## src/rtl/exception_unit_table_pkg.sv

```systemverilog
// exception_unit_table_pkg: shared sizes, ID/unit types, named exception sources and sweep FSM states
package exception_unit_table_pkg;
    localparam int MAX_IDS = 8;
    localparam int NUM_EXCEPTION_SOURCES = 3;
    localparam int IDW = $clog2(MAX_IDS);
    localparam int UW = $clog2(NUM_EXCEPTION_SOURCES);
    typedef logic [IDW-1:0] id_t;
    typedef logic [UW-1:0] exception_unit_t;
    localparam exception_unit_t LS = exception_unit_t'(0);
    localparam exception_unit_t BRANCH = exception_unit_t'(1);
    localparam exception_unit_t GC = exception_unit_t'(2);
    typedef enum logic [1:0] {IDLE, SWEEP, DONE} sweep_state_t;
endpackage

```

## src/rtl/exception_unit_table_if.sv

```systemverilog
// exception_unit_table_if: issue/retire/lookup/clear signals between global control + issue (master) and the table (slave)
//   init_clear/init_done        sweep request and completion
//   issue_*                     issue-time write of the target unit
//   retire_*                    retire-time invalidation
//   lookup_id_next              next oldest ID, answered one cycle later on current_exception_unit(_valid)
interface exception_unit_table_if;
    import exception_unit_table_pkg::*;
    logic init_clear;
    logic init_done;
    logic issue_valid;
    logic issue_may_except;
    id_t issue_id;
    exception_unit_t issue_unit;
    logic retire_valid;
    id_t retire_id;
    id_t lookup_id_next;
    exception_unit_t current_exception_unit;
    logic current_exception_unit_valid;
    modport master(
        output init_clear, issue_valid, issue_may_except, issue_id, issue_unit,
               retire_valid, retire_id, lookup_id_next,
        input init_done, current_exception_unit, current_exception_unit_valid
    );
    modport slave(
        input init_clear, issue_valid, issue_may_except, issue_id, issue_unit,
              retire_valid, retire_id, lookup_id_next,
        output init_done, current_exception_unit, current_exception_unit_valid
    );
endinterface

```

## src/rtl/exception_unit_table_id_lutram_1w1r.sv

```systemverilog
// id_lutram_1w1r: DEPTH x WIDTH array, one synchronous write port, one asynchronous read port
//   clk, we/waddr/wdata write port, raddr/rdata combinational read port
module id_lutram_1w1r #(
    parameter int DEPTH = 8,
    parameter int WIDTH = 2
) (
    input  logic                     clk,
    input  logic                     we,
    input  logic [$clog2(DEPTH)-1:0] waddr,
    input  logic [WIDTH-1:0]         wdata,
    input  logic [$clog2(DEPTH)-1:0] raddr,
    output logic [WIDTH-1:0]         rdata
);
    logic [WIDTH-1:0] mem [DEPTH];

    always_ff @(posedge clk) begin
        if (we) mem[waddr] <= wdata;
    end

    assign rdata = mem[raddr];
endmodule

```

## src/rtl/exception_unit_table.sv

```systemverilog
// exception_unit_table: per-ID record of the exception unit each issued instruction went to, read out for the oldest ID
//   clk, rst (sync, active-high), bus (exception_unit_table_if.slave)
//   Optional EXCEPTION_UNIT_VALID_EN: builds per-entry valid bits and the retire clear path;
//   otherwise current_exception_unit_valid is 1 outside reset and sweep.
module exception_unit_table
    import exception_unit_table_pkg::*;
(
    input logic clk,
    input logic rst,
    exception_unit_table_if.slave bus
);
    sweep_state_t state;
    logic [IDW:0] sweep_idx;
    logic init_done_q;
    logic sweeping;
    logic issue_wr;
    logic mem_we;
    logic hold_zero;
    logic bypass;
    logic ev_rd;
    logic valid_q;
    id_t mem_waddr;
    exception_unit_t mem_wdata;
    exception_unit_t mem_rdata;
    exception_unit_t unit_q;

    // The sweep shares the single write port and always wins over issue.
    assign sweeping = state == SWEEP;
    assign issue_wr = bus.issue_valid & bus.issue_may_except & ~sweeping;
    assign mem_we = sweeping | issue_wr;
    assign mem_waddr = sweeping ? sweep_idx[IDW-1:0] : bus.issue_id;
    assign mem_wdata = sweeping ? '0 : bus.issue_unit;
    assign bypass = mem_we && mem_waddr == bus.lookup_id_next;
    // Outputs are forced to zero for every cycle spent in SWEEP, so clear them on the edge into each such cycle.
    assign hold_zero = (state == IDLE && bus.init_clear) ||
                       (sweeping && sweep_idx != (IDW+1)'(MAX_IDS-1));

    id_lutram_1w1r #(.DEPTH(MAX_IDS), .WIDTH(UW)) u_mem (
        .clk(clk),
        .we(mem_we),
        .waddr(mem_waddr),
        .wdata(mem_wdata),
        .raddr(bus.lookup_id_next),
        .rdata(mem_rdata)
    );

`ifdef EXCEPTION_UNIT_VALID_EN
    logic [MAX_IDS-1:0] entry_valid;

    // Retire clear first, issue set second: a same-cycle reissue of the retiring ID stays valid.
    always_ff @(posedge clk) begin
        if (rst) entry_valid <= '0;
        else if (sweeping) entry_valid[sweep_idx[IDW-1:0]] <= 1'b0;
        else begin
            if (bus.retire_valid) entry_valid[bus.retire_id] <= 1'b0;
            if (issue_wr) entry_valid[bus.issue_id] <= 1'b1;
        end
    end

    assign ev_rd = entry_valid[bus.lookup_id_next];
`else
    logic unused_retire;
    assign unused_retire = ^{bus.retire_valid, bus.retire_id};
    assign ev_rd = 1'b1;
`endif

    always_ff @(posedge clk) begin
        if (rst || hold_zero) begin
            unit_q <= '0;
            valid_q <= 1'b0;
        end else begin
            unit_q <= bypass ? mem_wdata : mem_rdata;
            valid_q <= bypass ? ~sweeping : ev_rd;
        end
    end

    always_ff @(posedge clk) begin
        if (rst) begin
            state <= IDLE;
            sweep_idx <= '0;
            init_done_q <= 1'b0;
        end else begin
            case (state)
                IDLE: if (bus.init_clear) begin
                    state <= SWEEP;
                    sweep_idx <= '0;
                    init_done_q <= 1'b0;
                end
                SWEEP: begin
                    sweep_idx <= sweep_idx + 1'b1;
                    if (sweep_idx == (IDW+1)'(MAX_IDS-1)) begin
                        state <= DONE;
                        init_done_q <= 1'b1;
                    end
                end
                DONE: if (!bus.init_clear) state <= IDLE;
                default: state <= IDLE;
            endcase
        end
    end

    assign bus.init_done = init_done_q;
    assign bus.current_exception_unit = unit_q;
    assign bus.current_exception_unit_valid = valid_q;
endmodule

```

## src/flat_wrapper.sv

```systemverilog
// flat-port wrapper written by rule: the top's interface ports become plain ports
module exception_unit_table_flat import exception_unit_table_pkg::*;
  (clk, rst, bus_init_clear, bus_issue_valid, bus_issue_may_except, bus_issue_id, bus_issue_unit, bus_retire_valid, bus_retire_id, bus_lookup_id_next, bus_init_done, bus_current_exception_unit, bus_current_exception_unit_valid);
  exception_unit_table_if bus_i ();
  input logic clk;
  input logic rst;
  input wire logic [$bits(bus_i.init_clear)-1:0] bus_init_clear;
  input wire logic [$bits(bus_i.issue_valid)-1:0] bus_issue_valid;
  input wire logic [$bits(bus_i.issue_may_except)-1:0] bus_issue_may_except;
  input wire logic [$bits(bus_i.issue_id)-1:0] bus_issue_id;
  input wire logic [$bits(bus_i.issue_unit)-1:0] bus_issue_unit;
  input wire logic [$bits(bus_i.retire_valid)-1:0] bus_retire_valid;
  input wire logic [$bits(bus_i.retire_id)-1:0] bus_retire_id;
  input wire logic [$bits(bus_i.lookup_id_next)-1:0] bus_lookup_id_next;
  output wire logic [$bits(bus_i.init_done)-1:0] bus_init_done;
  output wire logic [$bits(bus_i.current_exception_unit)-1:0] bus_current_exception_unit;
  output wire logic [$bits(bus_i.current_exception_unit_valid)-1:0] bus_current_exception_unit_valid;
  assign bus_i.init_clear = bus_init_clear;
  assign bus_i.issue_valid = bus_issue_valid;
  assign bus_i.issue_may_except = bus_issue_may_except;
  assign bus_i.issue_id = bus_issue_id;
  assign bus_i.issue_unit = bus_issue_unit;
  assign bus_i.retire_valid = bus_retire_valid;
  assign bus_i.retire_id = bus_retire_id;
  assign bus_i.lookup_id_next = bus_lookup_id_next;
  assign bus_init_done = bus_i.init_done;
  assign bus_current_exception_unit = bus_i.current_exception_unit;
  assign bus_current_exception_unit_valid = bus_i.current_exception_unit_valid;
  exception_unit_table u_core (.clk(clk), .rst(rst), .bus(bus_i));
endmodule
```

## config.mk

```make
export PLATFORM = ihp-sg13g2
export DESIGN_NAME = exception_unit_table_flat
export DESIGN_NICKNAME = d
export VERILOG_FILES = /design/src/rtl/exception_unit_table_pkg.sv /design/src/rtl/exception_unit_table_if.sv /design/src/rtl/exception_unit_table_id_lutram_1w1r.sv /design/src/rtl/exception_unit_table.sv /design/src/flat_wrapper.sv
export SDC_FILE = /design/constraint.sdc
export NUM_CORES = 1
export LEC_CHECK = 0
export ABC_AREA = 1
export BUFFER_PORTS_ARGS = -buffer_cell sg13g2_buf_4
export CORE_ASPECT_RATIO = 1.1
export CORE_MARGIN = 20
export CORE_UTILIZATION = 40
export DETAILED_ROUTE_END_ITERATION = 8
export PLACE_DENSITY_LB_ADDON = 0.3
export SYNTH_ARGS = -nofsm -noshare
export SYNTH_HDL_FRONTEND = slang
export SYNTH_HIERARCHICAL = 1
export SYNTH_SLANG_ARGS = --single-unit
```

## constraint.sdc

```tcl
create_clock -name clk -period 2.9 [get_ports clk]
set_input_delay 0.145 -clock clk [delete_from_list [all_inputs] [get_ports clk]]
set_output_delay 0.145 -clock clk [all_outputs]
set_load 0.01 [all_outputs]
```

==> run_results.csv, run 1 <==
group,metric,value,unit
sta,fmax,800,MHz
route,firstDrtPassIters,4,
global_routing,grt_max_degree,9,
sta,rsz0062_at_grt,"false",
route,via_per_inst,5.07,
sta,hold_viol_final,0,
global_routing,antenna_found_initial,0,
critical_path,crit_required,2.96,ns
route,antenna_left,0,
run,drv_cap,0,
power_and_ir_drop,p_switching,0.198,mW
final_layout,utilization,49.2,%
critical_path,crit_path_start,"u_core/state[0]$_SDFFE_PP0P_",
die,tapCellCount,0,
sta,finalSetupViolations,0,
sta,maxSlewHeadroom,90.9,%
power_and_ir_drop,power.internal,0.757,mW
critical_path,cp_cell_sequence,"inv_4, nor2_2, a21o_1, nor2b_2, nand3_1, o21ai_1",
place,gp_congestion,0.474,
sta,hold-worst-slack,0.0961,ns
critical_path,cp.arrival,1.31,ns
clock_network,clockRootBuffer,"buf_4",
die,core,0.00647,mm^2
clock_network,clk_latency,0.20,ns
route,drt_wl_total,4140,um
power_and_ir_drop,comb_power_share,18.1,%
route,drt_iter0_drc,43,
min_path,hold_class,"in -> reg",
synth,synth.avg_cell_area,13.7,um^2
clock_network,clock_sinks,26,
clock_network,post-cts-setup-buffers,0,
critical_path,path_max_fanout,7,
die,die-area,0.0149,mm^2
sta,tns,0,ns
clock_network,path_clk_slew,0.05,ns
synth,yosysWarnings,5,
clock_network,cts_resized,0,
synth,synth.cell_area,0.00269,mm^2
final_layout,final_cell_mix,"nand2_1, inv_1, dfrbpq_1, tiehi, buf_4",
die,num_rows,22,
critical_path,crit_end,"u_core/u_mem/mem[2][1]$_DFFE_PP_",
die,fp.dieW,118,um
global_routing,overflow,0,
clock_network,holdBufCountCts,0,
sta,drv_slew,0,
sta,tightest_slew,0.228,ns
synth,ys_ff_latch,26,
critical_path,cp-end-kind,"flip-flop",
clock_network,cts_buffer_depth,2,
critical_path,cp-start-kind,"flip-flop",
critical_path,r2r_start,"u_core/state[0]$_SDFFE_PP0P_",
sta,post-route-period-util,43.1,%
global_routing,grt_pass1_wl,6780,um
route,wire_per_inst,16.9,um
sta,finClkSkew,0.00496,ns
final_layout,final_nets,262,
power_and_ir_drop,pwr-share-clk,14.9,%
final_layout,layout_commonest_cell,"nand2_1",
power_and_ir_drop,fin_total_pwr,0.955,mW
sta,fin_crit,1.25,ns
power_and_ir_drop,peakVddDrop,3350,uV
place,port_buffers,16,
place,hpwl,3280,um
route,drc,0,
clock_network,h-tree-depth,2,
critical_path,r2r_cells,6,
die,start_util,41.6,%
power_and_ir_drop,cellLeakagePower,214,nW
critical_path,crit_slowest_cell,"dfrbpq_1",
power_and_ir_drop,power_density,300,mW/mm^2
power_and_ir_drop,switching_share,20.7,%
status,outcome,"complete, no violations",
synth,synthDistinctLibCells,22,
critical_path,r2r_setup_slack,1.65,ns
die,die_h,126,um
critical_path,worst_path_largest_cell_delay,0.26,ns
synth,synth_cells,197,
critical_path,rr_endpoint,"u_core/u_mem/mem[2][1]$_DFFE_PP_",
critical_path,worstSetupPathType,"reg -> reg",
synth,yosysSeqAreaShare,47.3,%
clock_network,tritoncts,"done",
final_layout,diodes,0,
sta,drv_fanout,0,
global_routing,grt_usage,4.16,%
die,io_pins,21,
global_routing,grt_pass1_vias,1197,
power_and_ir_drop,sequentialPowerShare,67.0,%
clock_network,numCtsBuffers,5,
route,dr_total_vias,1243,
final_layout,drive_gt1_share,16.7,%
final_layout,fillers,412,
final_layout,area_delta_synth_final,18.2,%
-- synthesized netlist by cell type --
cell type	number	area [um^2]
nand2_1	49	356
inv_1	27	147
dfrbpq_1	26	1270
a21oi_1	16	145
nand3_1	15	136
o21ai_1	13	118
nand2_2	8	87.1
nor2_1	8	58.1
nand2b_1	7	63.5
nand4_1	4	43.5
nor3_1	4	36.3
nor2b_2	3	38.1
nor3_2	3	49.0
inv_2	2	14.5
inv_4	2	21.8
nor2_2	2	21.8
nor2b_1	2	18.1
tiehi	2	14.5
a21o_1	1	12.7
and2_1	1	9.07
buf_4	1	14.5
xnor2_1	1	14.5
-- worst min-delay path by stage --
stage                                             end                             start  cells after the start
finish                   u_core/state[1]$_SDFFE_PP0P_                               rst                      2
global placement     u_core/u_mem/mem[0][0]$_DFFE_PP_  u_core/u_mem/mem[0][0]$_DFFE_PP_                      2
global route             u_core/state[1]$_SDFFE_PP0P_                               rst                      2
detailed placement   u_core/u_mem/mem[4][0]$_DFFE_PP_  u_core/u_mem/mem[4][0]$_DFFE_PP_                      2
CTS                      u_core/state[0]$_SDFFE_PP0P_                               rst                      2
floorplan           u_core/bus.init_done$_SDFFE_PP0P_                               rst                      1
-- stage by stage --
step	setup WS [ns]	cell area [um^2]	cells
6_report	1.65	3180	245
5_1_grt	1.52	3180	245
4_1_cts	1.66	3180	245
3_5_place_dp	1.68	3100	238
3_3_place_gp	1.69	3100	238
2_1_floorplan	1.88	2870	221
-- cells by family after synthesis --
kind of cell / synth area share, %
simple gates: 34.0
buf+inv: 7.35
compound gates: 10.2
flops: 47.3
other cells: 0.539
xor+xnor: 0.539
-- metal layers --
layer | wire [um] | GRT usage [%] | up-vias
Metal1 | - | - | 717
Metal2 | 2240 | 11.0 | 511
Metal3 | 1800 | 6.28 | 15
Metal4 | 93 | 0 | 0
Metal5 | 0 | 0 | -
-- power groups by stage --
stage | combinational, mW | clock [mW] | sequential [mW]
2_1_floorplan | 0.131 | 0 | 0.641
3_3_place_gp | 0.172 | 0 | 0.646
3_5_place_dp | 0.174 | 0 | 0.647
4_1_cts | 0.175 | 0.150 | 0.640
5_1_grt | 0.198 | 0.160 | 0.644
6_report | 0.173 | 0.143 | 0.640
-- worst max-delay path, delay by kind of cell, from the launching register on --
| kind | cells | cell delay, ns |
|---|---|---|
| buffers and inverters | 1 | 0.05 |
| AO/OA/AOI/OAI | 2 | 0.32 |
| AND/OR/NAND/NOR | 3 | 0.48 |
| flip-flops | 1 | 0.26 |
-- flip-flops by register name (all words and copies together), names as in the netlist --
name / cells
u_core/u_mem/mem: 16
u_core/bus.init_done: 1
u_core/state: 2
u_core/bus.current_exception_unit: 2
u_core/sweep_idx: 4
u_core/bus.current_exception_unit_valid: 1
-- cell type report --
class                      instances  area [um^2]  share of cell area, %
inverter                          31          183                   5.76
clock inverter                     2         10.9                  0.342
tie                               26          189                   5.93
sequential                        26         1270                   40.0
clock buffer                       5         72.6                   2.28
multi-input combinational        137         1210                   37.9
timing repair buffer              18          247                   7.75
(Power assumes the default switching activity.)
==> inputs of run 2 (changes only) <==
clock period = 1.3 ns   (was 2.9 ns; I/O delays follow)
==> run 2 against run 1 <==
Hold slack worse by 0.073 ns. Sequential share of layout area down 0.72 points. Power up 120%. Worst setup slack worse by 1.5 ns. Clock power up 120%. Utilization up 0.90 points. Die area unchanged. Highest routed layer unchanged.
==> run_results.csv, run 2 (synthesis results as in run 1) <==
group,metric,value,unit
status,outcome,"complete, no violations",
sta,drv_slew,0,
clock_network,h-tree-depth,2,
place,gp_congestion,0.473,
min_path,hold_class,"in -> reg",
clock_network,path_clk_slew,0.05,ns
global_routing,antenna_found_initial,0,
clock_network,holdBufCountCts,0,
clock_network,cts_buffer_depth,2,
final_layout,regMostFlops,"u_core/u_mem/mem",
die,start_util,41.6,%
critical_path,worstSetupPathType,"reg -> reg",
critical_path,r2r_cells,6,
critical_path,cp-start-kind,"flip-flop",
route,drt_iter0_drc,50,
global_routing,grtUsagemetal3,7.05,%
route,drt_wl_total,4170,um
min_path,hold_path_depth,2,
global_routing,grt_max_degree,9,
critical_path,path_max_fanout,6,
critical_path,cp-end-kind,"flip-flop",
final_layout,area_delta_synth_final,20.4,%
global_routing,top_usage_layer,"Metal2",
power_and_ir_drop,fin_total_pwr,2.14,mW
global_routing,use_metal4,0,%
die,io_pins,21,
global_routing,grt_pass1_wl,6900,um
route,firstDrtPassIters,4,
global_routing,overflow,0,
clock_network,tritoncts,"done",
global_routing,grt_pass1_vias,1306,
final_layout,largest_reg_flops,16,
final_layout,largestRegisters,"u_core/u_mem/mem: 16 flops, u_core/sweep_idx: 4 flops",
clock_network,clk_latency,0.19,ns
die,die-area,0.0149,mm^2
power_and_ir_drop,peakVddDrop,7160,uV
clock_network,post-cts-setup-buffers,0,
route,dr_total_vias,1268,
critical_path,cp.arrival,1.25,ns
place,hpwl,3330,um
sta,tightest_slew,0.222,ns
sta,post-route-period-util,91.4,%
power_and_ir_drop,cellLeakagePower,209,nW
route,antenna_left,0,
clock_network,clockRootBuffer,"buf_4",
sta,hold-worst-slack,0.0231,ns
critical_path,crit_required,1.36,ns
route,wire_per_inst,16.6,um
die,die_h,126,um
sta,hold_viol_final,0,
global_routing,grtUsagemetal2,9.94,%
route,via_per_inst,5.05,
clock_network,clock_sinks,26,
power_and_ir_drop,power_density,660,mW/mm^2
sta,finalSetupViolations,0,
final_layout,final_nets,268,
die,core,0.00647,mm^2
die,num_rows,22,
final_layout,diodes,0,
die,tapCellCount,0,
global_routing,grt_usage,4.16,%
sta,fin_crit,1.19,ns
die,fp.dieW,118,um
route,drc,0,
sta,fmax,841,MHz
place,port_buffers,16,
final_layout,final_cell_mix,"nand2_1, inv_1, dfrbpq_1, tiehi, buf_4",
final_layout,layout_commonest_cell,"nand2_1",
run,drv_cap,0,
sta,finClkSkew,0.00197,ns
clock_network,numCtsBuffers,5,
clock_network,cts_resized,0,
sta,maxSlewHeadroom,91.1,%
final_layout,drive_gt1_share,17.1,%
sta,drv_fanout,0,
run 2: changes by cell type in the layout (fill, tap and decap cells not counted), sizes merged:
cell / change
buf: +6
run 2: per-stage QoR:
stage | util (%) | std cells | TNS [ns] | instance area (um^2) | setup WS (ns)
after floorplan | - | 221 | 0 | 2870 | 0.279
after global placement | 48.1 | 240 | 0 | 3110 | 0.149
after detailed placement | 48.1 | 240 | 0 | 3110 | 0.133
after CTS | 49.4 | 247 | 0 | 3200 | 0.114
after global routing | 50.1 | 251 | -0.0219 | 3240 | -0.0158
final | 50.1 | 251 | 0 | 3240 | 0.111
run 2: per-layer routing:
layer | part of all wire (%) | routed length, um
Metal5 | 0 | 0
Metal4 | 0.31 | 13
Metal3 | 45 | 1860
Metal2 | 55 | 2290
run 2: critical path: stages (launching register included):
cell      delay [ns]
dfrbpq_1        0.26
inv_4           0.05
nor2_2          0.10
a21o_1          0.19
nor2b_2         0.18
nand3_1         0.16
o21ai_1         0.13
run 2: cell type report:
class	count	area, um^2
Timing Repair Buffer	24	305
Tie cell	26	189
Sequential cell	26	1270
Inverter	31	183
Fill cell	416	3230
Clock buffer	5	72.6
Clock inverter	2	10.9
Multi-Input combinational cell	137	1210
run 2: path summary, 6_finish.rpt:
| path | from | end | slack, ns |
|---|---|---|---|
| worst max-delay path | u_core/state[0]$_SDFFE_PP0P_ | u_core/u_mem/mem[4][0]$_DFFE_PP_ | 0.11 |
| worst min register to register | u_core/u_mem/mem[0][1]$_DFFE_PP_ | u_core/u_mem/mem[0][1]$_DFFE_PP_ | 0.29 |
| worst max register to register | u_core/state[0]$_SDFFE_PP0P_ | u_core/u_mem/mem[4][0]$_DFFE_PP_ | 0.11 |
| worst min-delay path | rst | u_core/sweep_idx[0]$_SDFFE_PP0P_ | 0.02 |
run 2: where the power goes:
group / internal, mW / switching, mW
registers: 1.37 / 0.0616
logic: 0.184 / 0.216
clock network: 0.147 / 0.165
